===== src/rtl/res_cycle_sequencer.sv =====
// Control sequencer for the residue / carry-save stage of the online multiplier.
// Runs ITERS iterations of one CLEAR cycle plus WORDS word-serial RUN cycles.
module res_cycle_sequencer #(
  parameter int RAM_ADDR_WIDTH = 7,
  parameter int WORDS          = 4,
  parameter int ITERS          = 16
) (
  input  logic                      clk,
  input  logic                      asyn_reset_n,
  input  logic                      start,
  input  logic                      abort,
  output logic                      busy,
  output logic                      done,
  output logic [1:0]                carry_out_control,
  output logic                      enable,
  output logic                      enable_shift,
  output logic                      enable_V_reg,
  output logic [RAM_ADDR_WIDTH-1:0] read_addr,
  output logic [RAM_ADDR_WIDTH-1:0] write_addr,
  output logic [RAM_ADDR_WIDTH-1:0] comp_cycle,
  output logic                      operand_req,
  output logic [RAM_ADDR_WIDTH-1:0] operand_word
);

  localparam int AW = RAM_ADDR_WIDTH;
  localparam logic [AW-1:0] W_LAST = AW'(WORDS - 1);
  localparam logic [AW-1:0] K_LAST = AW'(ITERS - 1);

  typedef enum logic [1:0] {
    S_IDLE,
    S_CLEAR,
    S_RUN,
    S_DONE
  } state_e;

  typedef struct packed {
    logic          busy;
    logic          done;
    logic [1:0]    cco;
    logic          en;
    logic          en_sh;
    logic          en_v;
    logic [AW-1:0] ra;
    logic [AW-1:0] wa;
    logic [AW-1:0] cc;
    logic          op_req;
    logic [AW-1:0] op_word;
  } ctl_t;

  state_e        state_q, state_d;
  logic [AW-1:0] w_q, w_d;
  logic [AW-1:0] k_q, k_d;
  ctl_t          ctl_q, ctl_d;

  always_comb begin
    state_d = state_q;
    w_d     = w_q;
    k_d     = k_q;
    unique case (state_q)
      S_IDLE: begin
        if (start && !abort) begin
          state_d = S_CLEAR;
          w_d     = '0;
          k_d     = '0;
        end
      end
      S_CLEAR: begin
        state_d = S_RUN;
        w_d     = '0;
      end
      S_RUN: begin
        if (w_q != W_LAST) begin
          w_d = w_q + 1'b1;
        end else if (k_q != K_LAST) begin
          state_d = S_CLEAR;
          w_d     = '0;
          k_d     = k_q + 1'b1;
        end else begin
          state_d = S_DONE;
          w_d     = '0;
        end
      end
      S_DONE: begin
        state_d = S_IDLE;
        w_d     = '0;
        k_d     = '0;
      end
      default: state_d = S_IDLE;
    endcase
    if (abort && state_q != S_IDLE) begin
      state_d = S_IDLE;
      w_d     = '0;
      k_d     = '0;
    end
  end

  // Outputs are decoded from the next state so they land registered.
  always_comb begin
    ctl_d = '0;
    unique case (state_d)
      S_CLEAR: begin
        ctl_d.busy = 1'b1;
        ctl_d.cc   = k_d;
      end
      S_RUN: begin
        ctl_d.busy    = 1'b1;
        ctl_d.en      = 1'b1;
        ctl_d.en_sh   = 1'b1;
        ctl_d.op_req  = 1'b1;
        ctl_d.op_word = w_d;
        ctl_d.wa      = w_d;
        ctl_d.cc      = k_d;
        if (w_d == W_LAST) begin
          ctl_d.cco  = 2'd2;
          ctl_d.en_v = 1'b1;
          ctl_d.ra   = '0;
        end else begin
          ctl_d.cco = 2'd1;
          ctl_d.ra  = w_d + 1'b1;
        end
      end
      S_DONE: ctl_d.done = 1'b1;
      default: ctl_d = '0;
    endcase
  end

  always_ff @(posedge clk or negedge asyn_reset_n) begin
    if (!asyn_reset_n) begin
      state_q <= S_IDLE;
      w_q     <= '0;
      k_q     <= '0;
      ctl_q   <= '0;
    end else begin
      state_q <= state_d;
      w_q     <= w_d;
      k_q     <= k_d;
      ctl_q   <= ctl_d;
    end
  end

  assign busy              = ctl_q.busy;
  assign done              = ctl_q.done;
  assign carry_out_control = ctl_q.cco;
  assign enable            = ctl_q.en;
  assign enable_shift      = ctl_q.en_sh;
  assign enable_V_reg      = ctl_q.en_v;
  assign read_addr         = ctl_q.ra;
  assign write_addr        = ctl_q.wa;
  assign comp_cycle        = ctl_q.cc;
  assign operand_req       = ctl_q.op_req;
  assign operand_word      = ctl_q.op_word;

endmodule


===== config.mk =====
export PLATFORM = asap7
export DESIGN_NAME = res_cycle_sequencer
export DESIGN_NICKNAME = d
export VERILOG_FILES = /design/src/rtl/res_cycle_sequencer.sv
export SDC_FILE = /design/constraint.sdc
export NUM_CORES = 1
export LEC_CHECK = 0
export BUFFER_PORTS_ARGS = -buffer_cell BUFx4_ASAP7_75t_R
export CAP_MARGIN = 20
export CORE_ASPECT_RATIO = 1.4
export CORE_UTILIZATION = 40
export CORNER = BC
export CTS_CLUSTER_SIZE = 16
export DETAILED_ROUTE_END_ITERATION = 12
export SLEW_MARGIN = 20
export SYNTH_ARGS = -nofsm -noshare
export SYNTH_HDL_FRONTEND = slang
export SYNTH_SLANG_ARGS = --single-unit

===== constraint.sdc =====
# times in ps, capacitances in fF
create_clock -name clk -period 670 [get_ports clk]
set_clock_uncertainty 15 [all_clocks]
set_input_delay 33.5 -clock clk [delete_from_list [all_inputs] [get_ports clk]]
set_output_delay 33.5 -clock clk [all_outputs]
set_load 1 [all_outputs]

===== asap7_excerpts/config.mk =====
# Some lines of asap7/config.mk
# The design's config.mk overrides what is set with ?=.
export DONT_USE_CELLS          = *x1p*_ASAP7* *xp*_ASAP7*
export DONT_USE_CELLS          += SDF* ICG*
export IO_PLACER_H             ?= M4
export IO_PLACER_V             ?= M5
export PLACE_DENSITY ?= 0.60
export MIN_ROUTING_LAYER       ?= M2
export MIN_CLK_ROUTING_LAYER   ?= M4
export MAX_ROUTING_LAYER       ?= M7

===== asap7_excerpts/tech.lef =====
# Some lines of asap7/lef/asap7_tech_1x_201209.lef
LAYER M1
  TYPE ROUTING ;
  DIRECTION VERTICAL ;
  PITCH 0.036 ;
  WIDTH 0.018 ;
END M1
LAYER M2
  TYPE ROUTING ;
  DIRECTION HORIZONTAL ;
  WIDTH 0.018 ;
  PITCH 0.045 0.036 ;
END M2
LAYER M3
  TYPE ROUTING ;
  DIRECTION VERTICAL ;
  PITCH 0.036 ;
  WIDTH 0.018 ;
END M3
LAYER M4
  TYPE ROUTING ;
  DIRECTION HORIZONTAL ;
  PITCH 0.048 ;
  WIDTH 0.024 ;
END M4
LAYER M5
  TYPE ROUTING ;
  DIRECTION VERTICAL ;
  PITCH 0.048 ;
  WIDTH 0.024 ;
END M5
LAYER M6
  TYPE ROUTING ;
  DIRECTION HORIZONTAL ;
  PITCH 0.064 ;
  WIDTH 0.032 ;
END M6
LAYER M7
  TYPE ROUTING ;
  DIRECTION VERTICAL ;
  PITCH 0.064 ;
  WIDTH 0.032 ;
  TYPE ROUTING ;
  DIRECTION VERTICAL ;
END M7
# Some lines of asap7/lef/asap7sc7p5t_28_R_1x_220121a.lef
SITE asap7sc7p5t
  CLASS CORE ;
  SIZE 0.054 BY 0.270 ;
END asap7sc7p5t

===== asap7_excerpts/setRC.tcl =====
# Some lines of asap7/setRC.tcl
# kohm/um and fF/um, for estimates until the routed wires are extracted.
set_layer_rc -layer M2 -resistance 4.62311E-02 -capacitance 1.84542E-01
set_layer_rc -layer M3 -resistance 3.63251E-02 -capacitance 1.53955E-01
set_layer_rc -layer M4 -resistance 2.03083E-02 -capacitance 1.89434E-01
set_layer_rc -layer M5 -resistance 1.93005E-02 -capacitance 1.71593E-01
set_layer_rc -layer M6 -resistance 1.18619E-02 -capacitance 1.76146E-01
set_layer_rc -layer M7 -resistance 1.25311E-02 -capacitance 1.47030E-01
set_wire_rc -signal -resistance 3.23151E-02 -capacitance 1.73323E-01
set_wire_rc -clock -resistance 5.13971E-02 -capacitance 1.44549E-01

===== asap7_excerpts/cells.lib =====
/* Excerpt of the cell library that the flow read, with its values unchanged. It holds, for a
   selection of cell families, the type with the most instances after synthesis of run 1. It also
   covers part of the worst setup path after layout of run 1. Some of that path's arcs have their
   delay table, in full. The other tables are samples, cut to their first index points. All files
   have the units and conditions of the first. Everything else is left out. */
/* asap7/lib/NLDM/asap7sc7p5t_AO_RVT_FF_nldm_211120.lib.gz */
library (asap7sc7p5t_AO_RVT_FF_nldm_211120) {
  delay_model : table_lookup;
  capacitive_load_unit (1,ff);
  leakage_power_unit : "1pW";
  time_unit : "1ps";
  voltage_unit : "1V";
  nom_temperature : 0;
  nom_voltage : 0.77;
  operating_conditions (PVT_0P77V_0C) {
    process : 1;
    temperature : 0;
    voltage : 0.77;
  }
  cell (AO21x1_ASAP7_75t_R) {
    area : 0.08748;
    leakage_power () {
      value : 82.0151;
    }
    pin (Y) {
      direction : output;
      function : "(A1 * A2) + (B)";
    }
    pin (A1) {
      direction : input;
      capacitance : 0.620008;
      rise_capacitance : 0.620008;
      fall_capacitance : 0.611597;
    }
    pin (A2) {
      direction : input;
      capacitance : 0.634173;
      rise_capacitance : 0.634173;
      fall_capacitance : 0.634001;
    }
    pin (B) {
      direction : input;
      capacitance : 0.634463;
      rise_capacitance : 0.626818;
      fall_capacitance : 0.634463;
    }
  }
}
/* asap7/lib/NLDM/asap7sc7p5t_INVBUF_RVT_FF_nldm_220122.lib.gz */
library (asap7sc7p5t_INVBUF_RVT_FF_nldm_211120) {
  cell (INVx1_ASAP7_75t_R) {
    area : 0.04374;
    leakage_power () {
      value : 32.6162;
    }
    pin (Y) {
      direction : output;
      function : "!A";
    }
    pin (A) {
      direction : input;
      capacitance : 0.683716;
      rise_capacitance : 0.683678;
      fall_capacitance : 0.683716;
    }
  }
}
/* asap7/lib/NLDM/asap7sc7p5t_SIMPLE_RVT_FF_nldm_211120.lib.gz */
library (asap7sc7p5t_SIMPLE_RVT_FF_nldm_250407) {
  lu_table_template (delay_template_7x7) {
    variable_1 : input_net_transition;
    variable_2 : total_output_net_capacitance;
  }
  cell (AND5x1_ASAP7_75t_R) {
    area : 0.11664;
    pin (Y) {
      direction : output;
      function : "(A * B * C * D * E)";
      timing () {
        related_pin : "D";
        timing_sense : positive_unate;
        timing_type : combinational;
        cell_rise (delay_template_7x7) {
          index_1 ("5, 10, 20, 40, 80, 160, 320");
          index_2 ("5.76, 11.52, 23.04, 46.08, 92.16, 184.32, 368.64");
          values ( \
            "42.9185, 58.836, 89.3039, 149.713, 270.381, 511.611, 994.218", \
            "43.6827, 59.6158, 90.0994, 150.503, 271.18, 512.439, 995.012", \
            "45.0067, 60.9195, 91.405, 151.814, 272.504, 513.751, 996.309", \
            "47.126, 63.0928, 93.5832, 153.995, 274.685, 515.939, 998.502", \
            "50.1902, 66.3245, 96.971, 157.379, 278.068, 519.279, 1001.85", \
            "54.5747, 70.8644, 101.591, 162.296, 282.972, 524.229, 1006.7", \
            "60.6272, 77.1725, 108.086, 168.774, 289.742, 531.013, 1013.56" \
          );
        }
      }
    }
    pin (A) {
      direction : input;
      capacitance : 0.565781;
      rise_capacitance : 0.563914;
      fall_capacitance : 0.565781;
    }
    pin (B) {
      direction : input;
      capacitance : 0.521039;
      rise_capacitance : 0.521039;
      fall_capacitance : 0.510908;
    }
    pin (C) {
      direction : input;
      capacitance : 0.519626;
      rise_capacitance : 0.519626;
      fall_capacitance : 0.508592;
    }
    pin (D) {
      direction : input;
      capacitance : 0.519304;
      rise_capacitance : 0.519304;
      fall_capacitance : 0.507665;
    }
    pin (E) {
      direction : input;
      capacitance : 0.560405;
      rise_capacitance : 0.560405;
      fall_capacitance : 0.547897;
    }
  }
  cell (NAND2x1_ASAP7_75t_R) {
    area : 0.08748;
    pin (Y) {
      direction : output;
      function : "(!A) + (!B)";
      timing () {
        related_pin : "A";
        timing_sense : negative_unate;
        timing_type : combinational;
        cell_rise (delay_template_7x7) {
          index_1 ("5, 10, 20, 40, 80, 160, 320");
          index_2 ("0.72, 1.44, 2.88, 5.76, 11.52, 23.04, 46.08");
          values ( \
            "7.75494, 9.7572, 13.6493, 21.2951, 36.4812, 66.7706, 127.311", \
            "9.39398, 11.4082, 15.3268, 23.0008, 38.2052, 68.507, 129.047", \
            "12.2943, 14.6909, 18.764, 26.4519, 41.6977, 72.0438, 132.584", \
            "16.4925, 19.5726, 24.8797, 33.49, 48.736, 79.0879, 139.679", \
            "22.6271, 26.6672, 33.6571, 44.9163, 62.784, 93.2773, 153.858", \
            "31.9254, 37.2873, 46.4897, 61.2265, 84.8613, 121.191, 182.38", \
            "47.13, 54.009, 65.6682, 85.2453, 116.418, 164.373, 238.201" \
          );
        }
      }
    }
    pin (A) {
      direction : input;
      capacitance : 1.07898;
      rise_capacitance : 1.07898;
      fall_capacitance : 1.04531;
    }
    pin (B) {
      direction : input;
      capacitance : 1.08055;
      rise_capacitance : 1.07894;
      fall_capacitance : 1.08055;
    }
  }
}
/* asap7/lib/NLDM/asap7sc7p5t_SEQ_RVT_FF_nldm_220123.lib */
library (asap7sc7p5t_SEQ_RVT_FF_nldm_220123) {
  lu_table_template (delay_template_7x7) {
    variable_1 : input_net_transition;
    variable_2 : total_output_net_capacitance;
  }
  power_lut_template (passive_power_template_7x1) {
    variable_1 : input_transition_time;
  }
  cell (DFFASRHQNx1_ASAP7_75t_R) {
    area : 0.37908;
    leakage_power () {
      value : 190.671;
    }
    pin (QN) {
      direction : output;
      function : "IQN";
      timing () {
        related_pin : "CLK";
        timing_sense : non_unate;
        timing_type : rising_edge;
        cell_rise (delay_template_7x7) {
          index_1 ("5, 10, 20, 40, 80, 160, 320");
          index_2 ("0.72, 1.44, 2.88, 5.76, 11.52, 23.04, 46.08");
          values ( \
            "36.9439, 40.4758, 46.3054, 55.9834, 72.4464, 103.23, 163.707", \
            "38.459, 42.001, 47.8334, 57.5094, 74.0094, 104.727, 165.441", \
            "41.1668, 44.7092, 50.5411, 60.2201, 76.7139, 107.432, 168.159", \
            "45.1073, 48.6359, 54.4694, 64.1477, 80.6348, 111.372, 172.001", \
            "50.24, 53.786, 59.6159, 69.2883, 85.7843, 116.456, 177.253", \
            "56.9003, 60.432, 66.263, 75.9417, 92.3965, 123.158, 183.723", \
            "64.9872, 68.507, 74.3301, 83.9773, 100.474, 131.281, 191.669" \
          );
        }
      }
    }
    pin (CLK) {
      direction : input;
      capacitance : 0.503152;
      rise_capacitance : 0.503152;
      fall_capacitance : 0.502958;
      internal_power () {
        when : "(!D * !RESETN * !SETN * !QN)";
        rise_power (passive_power_template_7x1) {
          index_1 ("5, 10, 20");
          values ( \
            "0.3345, 0.32966, 0.324972" \
          );
        }
      }
    }
    pin (D) {
      direction : input;
      capacitance : 0.623429;
      rise_capacitance : 0.623429;
      fall_capacitance : 0.620511;
    }
    pin (RESETN) {
      direction : input;
      capacitance : 0.802909;
      rise_capacitance : 0.802909;
      fall_capacitance : 0.800303;
    }
    pin (SETN) {
      direction : input;
      capacitance : 1.16446;
      rise_capacitance : 1.16211;
      fall_capacitance : 1.16446;
    }
    ff (IQN,IQNN) {
      clear : "!SETN";
      clocked_on : "CLK";
      next_state : "!D";
      preset : "!RESETN";
    }
  }
}

**Word-level counts from Yosys, hierarchy flattened**

Index checks and enable logic that the tools add are counted.

- Equality and inequality tests: 9
- Add/sub/neg operators: 3
- Reduce and logical (&&, ||, !) cells: 7
- Multiplexer cells: 22

Operators by type and width:

| cell | count |
|---|---|
| 7-bit 2-to-1 mux | 9 |
| 7-bit one-hot mux with 3 select lines | 2 |
| 7-bit by 1-bit adder with 7-bit output, second input constant | 3 |
| 19-bit 2-to-1 mux | 1 |
| 2-bit 2-to-1 mux | 5 |
| 2-bit == test, second input constant | 4 |
| 8-bit 2-to-1 mux | 1 |
| 2-bit one-hot mux with 4 select lines | 1 |
| 7-bit by 2-bit == test with 1-bit output, second input constant | 1 |
| 7-bit by 2-bit != test with 1-bit output, second input constant | 1 |
| 7-bit by 4-bit != test with 1-bit output, second input constant | 1 |
| 2-bit by 1-bit == test with 1-bit output, second input constant | 2 |
| 2-bit OR reduction | 2 |
| 1-bit 2-to-1 mux | 3 |
| 1-bit logical AND | 2 |
| 2-bit zero test | 1 |
| 2-bit nonzero test | 1 |
| 1-bit zero test | 1 |

- Output and inout port bits: 36
- Bits of input ports: 4
- Word-level logic and storage cells: 55
- Register bits: 52

**Depth between registers and ports, before layout**

Gate-level depths: netlist of run 1.

- Word-level depth: 8
- Mapped depth: 9

**Worst setup path before layout of run 1**

OpenSTA, ideal clock, no wires.

- Path kind: reg2reg
- Start point: register state_q[1]
- End point: register ctl_q (netlist bit carry_out_control[1])
- Buffers on the path: 1
- Clock period less this slack: 237.5 ps
- Setup time: 14.7 ps
- Cell stages (with the launch flop): 7
- Arrival time: 207.9 ps
- Path slack: 432.5 ps
- Cell sequence: DFFASRHQNx1 -> BUFx2 -> OR5x1 -> OA31x2 -> NOR3x1 -> AND5x1 -> AND2x2

- Cells in the longest elaborated chain, start to end: 7
- Elaborated cells on any way between the ends: 17

Ends and longest elaborated chain:

| what | RTL line | RTL |
|---|---|---|
| from (decl) | 50 | `state_e state_q, state_d;` |
| from (signal assigned) | 134 | `state_q <= state_d;` |
| 2-bit == test or 2-bit by 1-bit == test with 1-bit output (tied branches) | 59 | `unique case (state_q)` |
| 2-bit OR reduction (no source line) | - |  |
| 7-bit one-hot mux with 3 select lines | 59 |  |
| 7-bit 2-to-1 mux | 90 | `if (abort && state_q != S_IDLE) begin` |
| 7-bit by 2-bit == test with 1-bit output | 113 | `if (w_d == W_LAST) begin` |
| 2-bit 2-to-1 mux | 113 |  |
| 19-bit 2-to-1 mux * | 100 | `unique case (state_d)` |
| to (signal assigned) | 137 | `ctl_q <= ctl_d;` |
| to (decl) | 53 | `ctl_t ctl_q, ctl_d;` |

Mark *: on every way between the ends. The rest lies on a longest branch, timed or not.

**Worst setup path after layout of run 1**

Ends and elaborated chain as after synthesis.

**The excerpt's cells in the synthesized netlist of run 1**

Cells by type:

| cell | count | area of all instances (um^2) |
|---|---|---|
| INVx1 | 43 | 1.881 |
| DFFASRHQNx1 | 42 | 15.921 |
| AO21x1 | 17 | 1.487 |
| NAND2x1 | 9 | 0.787 |
| AND5x1 | 3 | 0.350 |
| types not in the excerpt (37) | 133 | 14.536 |
| all cells | 247 | 34.963 |

**Cell delays on the worst setup path of the routed design of run 1**

With extracted wires. A load is pins plus wire; the timer also models wire resistance, so a delay can differ from the table's value at that load.

- Path kind: reg2reg
- Clock arrival at the launching flip-flop: 41.1 ps

Arc by arc:

| cell | pins | edge in and out | wire delay to the input (ps) | input transition (ps) | fanout | load capacitance (fF) | cell delay (ps) | arrival at the output (ps) |
|---|---|---|---|---|---|---|---|---|
| DFFASRHQNx1 | CLK -> QN | rise -> rise | 0.0 | 16.4 | 13 | 12.82 | 78.8 | 119.9 |
| INVx1 | A -> Y | rise -> fall | 0.9 | 86.7 | 4 | 4.04 | 29.3 | 150.0 |
| NAND2x1 | A -> Y | fall -> rise | 0.2 | 39.8 | 13 | 11.65 | 48.5 | 198.7 |
| AO21x1 | B -> Y | rise -> rise | 1.0 | 81.0 | 1 | 0.65 | 20.2 | 219.8 |
| AO221x1 | A1 -> Y | rise -> rise | 0.1 | 8.2 | 3 | 2.03 | 25.1 | 244.9 |
| AND5x1 | D -> Y | rise -> rise | 0.1 | 17.4 | 3 | 3.34 | 37.8 | 282.9 |
| AND2x2 | B -> Y | rise -> rise | 0.2 | 27.2 | 1 | 0.71 | 18.7 | 301.8 |

- Arrival time: 301.8 ps
- Data required time: 683.9 ps
- Path slack: 382.1 ps

==> metrics.txt, run 1 <==
detailed placement HPWL 445.8 um; final wirelength 576 um; final hold violations 0; core area 84.56 um^2; register area share after synthesis 45.54%; Hold Crit Depth 3; Peak VDD IR 1.075 mV; Post-Synthesis Cells 247; ys flop type DFFASRHQNx1; GRT Total Usage 5.898%; WP data required 684 ps; routability cong. 0.5240; setup TNS 0 ps; Unique masters post-synth 42; Num CTS Buffers 5; Die Height 13.06 um; post-CTS setup buffers 0; vias in the first global route 2,120; H-tree Lvls 2; worst-margin pin slew 86.69 ps; Seq cells post-synth 42; endpoints failing setup 0; CTS tree done; I/O Pins 40; Vias/cell 5.470; reg2reg path depth 6; total number of vias 2,155; Synth Cell Area 34.96 um^2; critical path's largest stage delay 79 ps; Congestion Overflow GR 0; Starting Density 41.35%; Skew-Pair Late Insertion Delay 41 ps; leading area contributor after synthesis DFFASRHQNx1; top-area cell type share of the netlist area 45.54%; ranking of synthesized cells by area DFFASRHQNx1 46%, INVx1 5.4%, AO21x1 4.3%; Iter 0 DRT Violations 52; DIE WIDTH 9.901 um; die area 129.3 um^2; clock sink total 42; LEAKAGE 0.01999 uW; Pre-Repair DR Iteration Count 3; ANT nets after route 0; share of layout cells above drive strength 1 31.85%; Buffers on Ports 39; final period utilization 42.97%; drt drc 0; fin worst setup slack 382.1 ps; crit path kind reg2reg; Cell Pwr Density 3218 nW/um^2; post-place setup slack 385.9 ps; worst path arrival time 302 ps; RSZ-0062 raised after global routing false; Clock Tree Buf Depth 2; Crit path depth 6; Critical Path Sink Type register; CTS clock-pin slew for the worst setup and hold paths 16 ps; HP Class in2reg; Mapped Avg Cell Area 0.1416 um^2; Startpoint Class register; n_diodes 0; most frequent cell after synthesis INVx1; Crit path max-delay family simple AND/OR/NAND/NOR gates; Worst path slowest cell DFFASRHQNx1; Critical path buffers and inverters 1; Rows 40; status finished, final reports clean; largest fanout on the critical path 13; largest net degree at the start of global routing 42; Max Cap Viol 0; worst-path cell chain INVx1 -> NAND2x1 -> AO21x1 -> AO221x1 -> AND5x1 -> AND2x2; Final #Nets 319; Tmin final 287.9 ps; layout overhead on the synthesized area 20.31%; Post-synth ARST share 100.0%; list of most frequent post-synthesis cells 43 x INVx1, 42 x DFFASRHQNx1, 17 x AO21x1, 16 x BUFx2, 16 x NOR2x1; Peak Freq 3473 MHz; slew margin rel. 72.91%; DR WL/cell 1.462 um; first-pass GRT wire length 971 um; max-slew violations 0; Yosys warnings 1; Root Driver BUFx4
layout by cell type (no fill, tap or decap), drive strengths merged:
| cell type | count |
|---|---|
| AOI221 | 1 |
| OA31 | 3 |
| INV | 47 |
| NOR2 | 16 |
| AOI211 | 2 |
| AOI21 | 6 |
| AO221 | 1 |
| OA221 | 1 |
| OR2 | 4 |
| OR4 | 3 |
| AND4 | 5 |
| OR5 | 2 |
| NAND2 | 10 |
| OAI21 | 2 |
| AND2 | 16 |
| OA211 | 2 |
| DFFASRHQN | 42 |
| AND5 | 3 |
| XNOR2 | 2 |
| NAND3 | 3 |
| AO31 | 1 |
| OA22 | 1 |
| AO21 | 18 |
| NOR3 | 4 |
| OR3 | 10 |
| OA21 | 11 |
| TIEHI | 42 |
| AND3 | 5 |
| BUF | 49 |
| AO211 | 2 |
layer usage:
metal / routed length (um) / vias to the layer above / track usage (%)
M2: 194 / 1184 / 10.68
M7: 0 / - / 0
M3: 325 / 70 / 13.53
M1: - / 881 / -
M4: 36 / 20 / 2.261
M5: 19 / 0 / 2.172
M6: 0 / 0 / 0
final timing paths:
kind / from / endpoint / slack (ps)
hold reg to reg: k_q[2]$_DFF_PN0_ / k_q[2]$_DFF_PN0_ / 39
setup reg to reg: state_q[1]$_DFF_PN0_ / carry_out_control[1]$_DFF_PN0_ / 382
setup / recovery: state_q[1]$_DFF_PN0_ / carry_out_control[1]$_DFF_PN0_ / 382
min in group asynchronous: asyn_reset_n / k_q[3]$_DFF_PN0_ / 11
max in group asynchronous: asyn_reset_n / comp_cycle[4]$_DFF_PN0_ / 588
hold / removal: abort / state_q[1]$_DFF_PN0_ / 5
power breakdown:
group          internal (uW)  switching, uW  leakage, uW  total (uW)
logic                   9.35           16.0       0.0152        25.4
clock network           24.6           27.4     0.000533        52.0
registers               55.2           2.80      0.00422        58.0
per-stage QoR:
step           power [uW]  hold WS [ps]  cell area (um^2)  util [%]  instances
6_report            135.4         4.602             42.06     49.74        394
4_1_cts             137.3         3.473             42.06     49.74        394
3_5_place_dp        84.53         33.94             41.09     48.59        384
3_3_place_gp        84.43         34.07             41.09     48.59        384
5_1_grt             141.5         3.465             42.06     49.74        394
2_1_floorplan       80.69         1.597             36.76         -        288
state kept, by name, indices dropped and copies added, names as in the netlist, 2 cells and up:
signal,flops
carry_out_control,2
k_q,7
state_q,2
w_q,7
read_addr,7
operand_word,7
comp_cycle,7
cell type report:
class / count / area [um^2]
fillers: 465 / 42.50
flip-flops and latches: 42 / 15.92
multi-input cells: 134 / 14.84
repair buffers: 43 / 4.272
well taps: 80 / 2.333
inverters: 47 / 2.172
tie cells: 42 / 1.837
clock buffers: 6 / 0.6853
tightest hold or removal path, stage by stage:
cell	delay, ps
BUFx2	10
BUFx4	21
AOI21x1	8
cell families (layout without fill, tap and decap cells):
family / count (synthesis) / after routing / share of synthesized area [%]
other: 1 / 42 / 0.1251
XOR/XNOR: 2 / 2 / 0.9174
AND/OR/NAND/NOR: 81 / 81 / 23.48
flip-flops: 42 / 42 / 45.54
AO/OA/AOI/OAI: 51 / 51 / 18.06
buffers and inverters: 70 / 96 / 11.88
repair_timing:
| item | 4_1_cts | 5_1_grt |
|---|---|---|
| hold buffers | 4 | 0 |
| resized for setup | 0 | 0 |
| endpoints found under the hold margin | 44 | 0 |
| setup endpoints to repair | 0 | 0 |
No activity file was read; power rests on OpenSTA's default activity.
==> inputs of run 2 (changes only) <==
==> constraint.sdc (replaced) <==
# times in ps, capacitances in fF
create_clock -name clk -period 234 [get_ports clk]
set_clock_uncertainty 15 [all_clocks]
set_input_delay 11.7 -clock clk [delete_from_list [all_inputs] [get_ports clk]]
set_output_delay 11.7 -clock clk [all_outputs]
set_load 1 [all_outputs]
==> run 2 against run 1 <==
Effect of this change: the flow now finishes with violations (negative setup slack); clock power grew to 3.0 times the previous value; sequential cell count did not move; sequential share of layout area down 3.4 points.
==> metrics.txt, run 2 (synthesis results as in run 1) <==
status complete, but fails checks; failing checks negative setup slack; reg2reg path depth 7 (+1); switching power total 157.4 uW (+240%); Final #Nets 358 (+12%); Congestion Overflow GR 0 (unchanged); commonest cells after routing, fill and taps aside 44 x BUFx4, 43 x INVx1, 42 x DFFASRHQNx1, 42 x TIEHIx1, 31 x BUFx3; H-tree Lvls 2 (unchanged); Peak VDD IR 3.733 mV (+250%); final hold violations 0 (unchanged); Iter 0 DRT Violations 57 (+9.6%); Critical Path Sink Type register; first-pass GRT wire length 1051 um (+8.2%); Skew-Pair Late Insertion Delay 43 ps (about the same); Buffers on Ports 39 (unchanged); Logic pwr share 23.5% (+4.7 points); FF-to-FF End read_addr[5]$_DFF_PN0_; worst-path cell chain OR5x1 -> OR4x1 -> OA221x2 -> OR2x6 -> INVx5 -> OA21x2 -> OA21x2; vias in the first global route 2,350 (+11%); layout overhead on the synthesized area 32.28%; Hold Crit Start start; worst-margin pin slew 134.1 ps (+47.44 ps); Cell Pwr Density 9030 nW/um^2 (+180%); Finished Core Util 54.69% (+4.9 points); Filler Cell Count 475 (+2.2%); worst hold margin 2.091 ps (-2.511 ps); routability cong. 0.5552 (+6.0%); RR Startpoint w_q[0]$_DFF_PN0_; Starting Density 41.35% (unchanged); Vias/cell 5.393 (-1.4%); final wirelength 636 um (+10%); Root Driver BUFx4; clock sink total 42 (unchanged); Final Power 417.6 uW (+210%); LEAKAGE 0.02550 uW (+28%); largest net degree at the start of global routing 43 (+2.4%); final period utilization 102.0% (+59 points); die area 129.3 um^2 (unchanged); CTS tree done; Peak Freq 4188 MHz (+21%); DR WL/cell 1.462 um (about the same); I/O Pins 40 (unchanged); Die Height 13.06 um (unchanged); largest fanout on the critical path 7 (-6); n_diodes 0 (unchanged); clock network power share 37.8% (-0.6 points); slew margin rel. 58.08% (-15 points); endpoints failing setup 2 (+2); Pre-Repair DR Iteration Count 3 (unchanged); detailed placement HPWL 508.4 um (+14%); Max Cap Viol 0 (unchanged); Clock Tree Buf Depth 2 (unchanged); total number of vias 2,346 (+8.9%); commonest non-fill, non-tap cell in the layout BUFx4; Rows 40 (unchanged); drt drc 0 (unchanged); WP data required 249 ps (-434 ps); Seq pwr share 38.7% (-4.1 points); DP Cell Count 412 (+7.3%); GRT Total Usage 6.429% (+0.53 points); Int Power 260.1 uW (+190%); critical path's largest stage delay 63 ps (-16 ps); final cell count without fillers 435 (+10%); fin worst setup slack -4.788 ps (-386.9 ps); R2R Setup Slk -5 ps (-387 ps); M2 WL 211 um (+8.8%); M3 wire len 364 um (+12%); Startpoint Class register; CTS clock-pin slew for the worst setup and hold paths 20 ps (+4 ps); hold path endpoint state_q[0]$_DFF_PN0_; HP Class in2reg; crit path kind reg2reg; ANT nets after route 0 (unchanged); DIE WIDTH 9.901 um (unchanged); switch share 37.70% (+3.6 points); Hold Crit Depth 4 (+1); RSZ-0062 raised after global routing true; Tmin final 238.8 ps (-49.14 ps); share of layout cells above drive strength 1 41.13% (+9.3 points); most used cell, CP OA21x2; Worst path slowest cell DFFASRHQNx1; DR WL M4 40 um (+11%); core area 84.56 um^2 (unchanged); Num CTS Buffers 5 (unchanged); max-slew violations 0 (unchanged); setup TNS -5.817 ps (-5.817 ps); worst path arrival time 254 ps (-48 ps)
[run 2: changes by cell type in the layout (fill, tap and decap cells not counted), moves of 3 or more]
cell    previous run  this run
BUFx3              0        31
BUFx2              4         7
BUFx6f             0         5
INVx3              1         4
[run 2: final cells by class]
type                            count  area [um^2]  area share [%]
Sequential cell                    42        15.92           34.43
Clock buffer                        5       0.5103           1.103
Tie cell                           42        1.837           3.972
Clock inverter                      3       0.2479          0.5359
Inverter                           47        2.187           4.729
Tap cell                           80        2.333           5.044
Multi-Input combinational cell    134        15.28           33.04
Timing Repair Buffer               82        7.932           17.15
[run 2: per-stage QoR]
stage / setup WS (ps) / cell area [um^2]
3_5_place_dp: -1.870 / 43.71
5_1_grt: -6.320 / 46.25
2_1_floorplan: 0.9892 / 36.77
6_report: -4.788 / 46.25
3_3_place_gp: -0.07716 / 43.71
4_1_cts: -0.7211 / 45.33
[run 2: per-layer routing]
metal / GRT usage (%) / part of all wire, %
M7: 0 / 0
M6: 0 / 0
M5: 2.205 / 3.1
M2: 10.94 / 33
M4: 2.104 / 6.3
M3: 15.75 / 57
[run 2: how the worst max path moves through the flow]
stage / end / from / cells after the start / slack, ps
after floorplan: carry_out_control[1]$_DFF_PN0_ / state_q[1]$_DFF_PN0_ / 6 / 1
after global placement: carry_out_control[1]$_DFF_PN0_ / w_q[1]$_DFF_PN0_ / 6 / -0.08
after detailed placement: carry_out_control[1]$_DFF_PN0_ / w_q[1]$_DFF_PN0_ / 6 / -2
after CTS: read_addr[6]$_DFF_PN0_ / w_q[0]$_DFF_PN0_ / 6 / -0.7
after global routing: read_addr[5]$_DFF_PN0_ / w_q[0]$_DFF_PN0_ / 7 / -6
final: read_addr[5]$_DFF_PN0_ / w_q[0]$_DFF_PN0_ / 7 / -5
[run 2: power by group through the flow]
stage               Sequential (uW)  Clock (uW)  Combinational [uW]
detailed placement              168           0                89.7
global route                    162         170                 103
global placement                168           0                89.6
CTS                             163         162                93.7
floorplan                       164           0                66.8
finish                          162         158                98.0
[run 2: timing repair]
item | in CTS | in global routing
hold buffers | 7 | 0
endpoints found under the setup margin | 6 | 9
pin swaps | 5 | 6
hold endpoints to repair | 57 | 0
resized for setup | 1 | 8
setup buffers | 2 | 6
[run 2: critical path, delay by kind of cell, from the launching register on]
family	cells	cell delay, ps
simple gates	3	90
flops	1	63
compound gates	3	52
buf+inv	1	6
==> inputs of run 3 (changes only) <==
--- a/config.mk
+++ b/config.mk
@@ -12,6 +12,7 @@
 export CORNER = BC
 export CTS_CLUSTER_SIZE = 16
 export DETAILED_ROUTE_END_ITERATION = 12
+export PLACE_DENSITY = 0.61
 export SLEW_MARGIN = 20
 export SYNTH_ARGS = -nofsm -noshare
 export SYNTH_HDL_FRONTEND = slang
==> run 3 against run 2 <==
Effect of this change: the flow finishes with violations (negative hold slack, negative setup slack); non-clock buffer count rose by 2; register-to-register slack gained 3 ps; die area unchanged; clock power increased by 22%; power up 9.3%; sequential share of layout area down 0.20 points; critical path type unchanged.
==> metrics.txt, run 3 (synthesis results as in run 1) <==
drt drc 0 (unchanged); FF-to-FF End read_addr[5]$_DFF_PN0_; worst-margin pin slew 144.1 ps (+9.930 ps); crit path kind reg2reg; Int Power 305.6 uW (+17%); fin worst setup slack -2.135 ps (+2.652 ps); n_diodes 0 (unchanged); max-slew violations 0 (unchanged); worst-path cell chain BUFx6f -> OR5x1 -> OR4x1 -> OA221x2 -> OR2x6 -> INVx5 -> OA21x2 -> OA21x2; first-pass GRT wire length 1058 um (+0.67%); final wirelength 629 um (-1.1%); H-tree Lvls 2 (unchanged); routability cong. 0.5414 (-2.5%); commonest non-fill, non-tap cell in the layout BUFx4; Max Cap Viol 0 (unchanged); final period utilization 100.9% (-1.1 points); I/O Pins 40 (unchanged); Root Driver BUFx4; die area 129.3 um^2 (unchanged); CTS tree done; Startpoint Class register; LEAKAGE 0.02607 uW (+2.2%); total number of vias 2,342 (-0.17%); slew margin rel. 54.98% (-3.1 points); core area 84.56 um^2 (unchanged); Rows 40 (unchanged); final hold violations 8 (+8); clock network power share 42.4% (+4.6 points); clock sink total 42 (unchanged); worst hold margin -2.615 ps (-4.707 ps); worst setup path endpoint read_addr[5]$_DFF_PN0_; design area 46.52 um^2 (+0.60%); Critical Path Sink Type register; Filler Cell Count 476 (+0.21%); Peak Freq 4235 MHz (+1.1%); Critical path buffers and inverters 2 (+1); share of layout cells above drive strength 1 40.90% (-0.23 points); status complete, but fails checks; Die Height 13.06 um (unchanged); Pre-Repair DR Iteration Count 2 (-1); DR WL/cell 1.439 um (-1.6%); Worst path slowest cell DFFASRHQNx1; setup TNS -2.135 ps (+3.681 ps); Crit path depth 8 (+1); Congestion Overflow GR 0 (unchanged); switching power total 150.9 uW (-4.2%); RSZ-0062 raised after global routing true; Final Power 456.5 uW (+9.3%); Starting Density 41.35% (unchanged); critical path's largest stage delay 44 ps (-19 ps); Logic pwr share 22.6% (-0.9 points); M2 WL 216 um (+2.4%); Crit path max-delay family simple AND/OR/NAND/NOR gates; post-place setup slack -1.287 ps (+0.5822 ps); ANT nets after route 0 (unchanged); Seq pwr share 35.0% (-3.7 points); largest fanout on the critical path 7 (unchanged); HP Class in2async; Placed Instance Area 43.74 um^2 (about the same); Tmin final 236.1 ps (-2.652 ps); CTS clock-pin slew for the worst setup and hold paths 19 ps (about the same); most used cell, CP OA21x2; Iter 0 DRT Violations 30 (-47%); Peak VDD IR 3.291 mV (-12%); GRT Total Usage 6.465% (+0.036 points); RR Startpoint w_q[1]$_DFF_PN0_; crit path from w_q[1]$_DFF_PN0_; largest net degree at the start of global routing 43 (unchanged); failing checks negative hold slack, negative setup slack; DR WL M4 37 um (-7.5%); switch share 33.05% (-4.6 points); Cell Pwr Density 9812 nW/um^2 (+8.7%); Clock Tree Buf Depth 2 (unchanged); Skew-Pair Late Insertion Delay 43 ps (about the same); Buffers on Ports 39 (unchanged); vias in the first global route 2,326 (-1.0%); Num CTS Buffers 5 (unchanged); reg2reg path depth 8 (+1); worst path arrival time 251 ps (-3 ps); Vias/cell 5.359 (-0.63%); Final #Nets 360 (+0.56%); layout overhead on the synthesized area 33.07%; WP data required 249 ps (about the same); commonest cells after routing, fill and taps aside 44 x BUFx4, 43 x INVx1, 42 x DFFASRHQNx1, 42 x TIEHIx1, 30 x BUFx3; DIE WIDTH 9.901 um (unchanged); M3 wire len 357 um (-1.9%); detailed placement HPWL 497.4 um (-2.2%); R2R Setup Slk -2 ps (+3 ps); endpoints failing setup 1 (-1)
## run 3: changes by cell type in the layout (fill, tap and decap cells not counted), moves of 2 or more
cell,delta
BUFx6f,+2
INVx3,-3
AND2x2,+2
AND2x4,-2
## run 3: power by group through the flow
stage,sequential (uW),combinational (uW),clock [uW]
floorplan,164,66.8,0
global placement,165,93.3,0
detailed placement,165,93.5,0
CTS,160,101,196
global route,160,109,204
finish,160,103,193
## run 3: metrics by stage
stage,util [%],cells,hold WS [ps]
2_1_floorplan,-,288,-20.20
3_3_place_gp,51.72,411,12.33
3_5_place_dp,51.72,411,12.10
4_1_cts,54.28,430,0.1376
5_1_grt,55.02,437,4.775
6_report,55.02,437,-2.615
## run 3: cell type report
type	count	area, um^2	area share, %
tie	42	1.837	3.949
clock buffer	7	0.9185	1.974
timing repair buffer	84	8.209	17.64
inverter	47	2.172	4.669
multi-input combinational	134	15.05	32.34
tap	80	2.333	5.014
sequential	42	15.92	34.22
clock inverter	1	0.08748	0.1880
## run 3: routing by layer
layer / track usage [%] / part of all wire, %
M2: 11.36 / 34
M3: 15.48 / 57
M4: 2.166 / 5.9
M5: 2.238 / 2.9
M6: 0 / 0
M7: 0 / 0
## run 3: how the worst min path moves through the flow
stage / end / slack, ps
3_3_place_gp: state_q[1]$_DFF_PN0_ / 12
2_1_floorplan: busy$_DFF_PN0_ / -20
6_report: comp_cycle[4]$_DFF_PN0_ / -3
3_5_place_dp: comp_cycle[4]$_DFF_PN0_ / 12
4_1_cts: state_q[0]$_DFF_PN0_ / 0.1
5_1_grt: comp_cycle[4]$_DFF_PN0_ / 5
## run 3: what timing repair did
action,in CTS,in global routing
gates resized for setup,2,2
pin swaps,3,11
setup buffers,4,6
endpoints found under the setup margin,4,15
endpoints found under the hold margin,57,1
hold buffers,7,1
## run 3: tightest hold or removal path, stage by stage
cell,delay (ps)
BUFx2,10
BUFx4,16
BUFx2,49
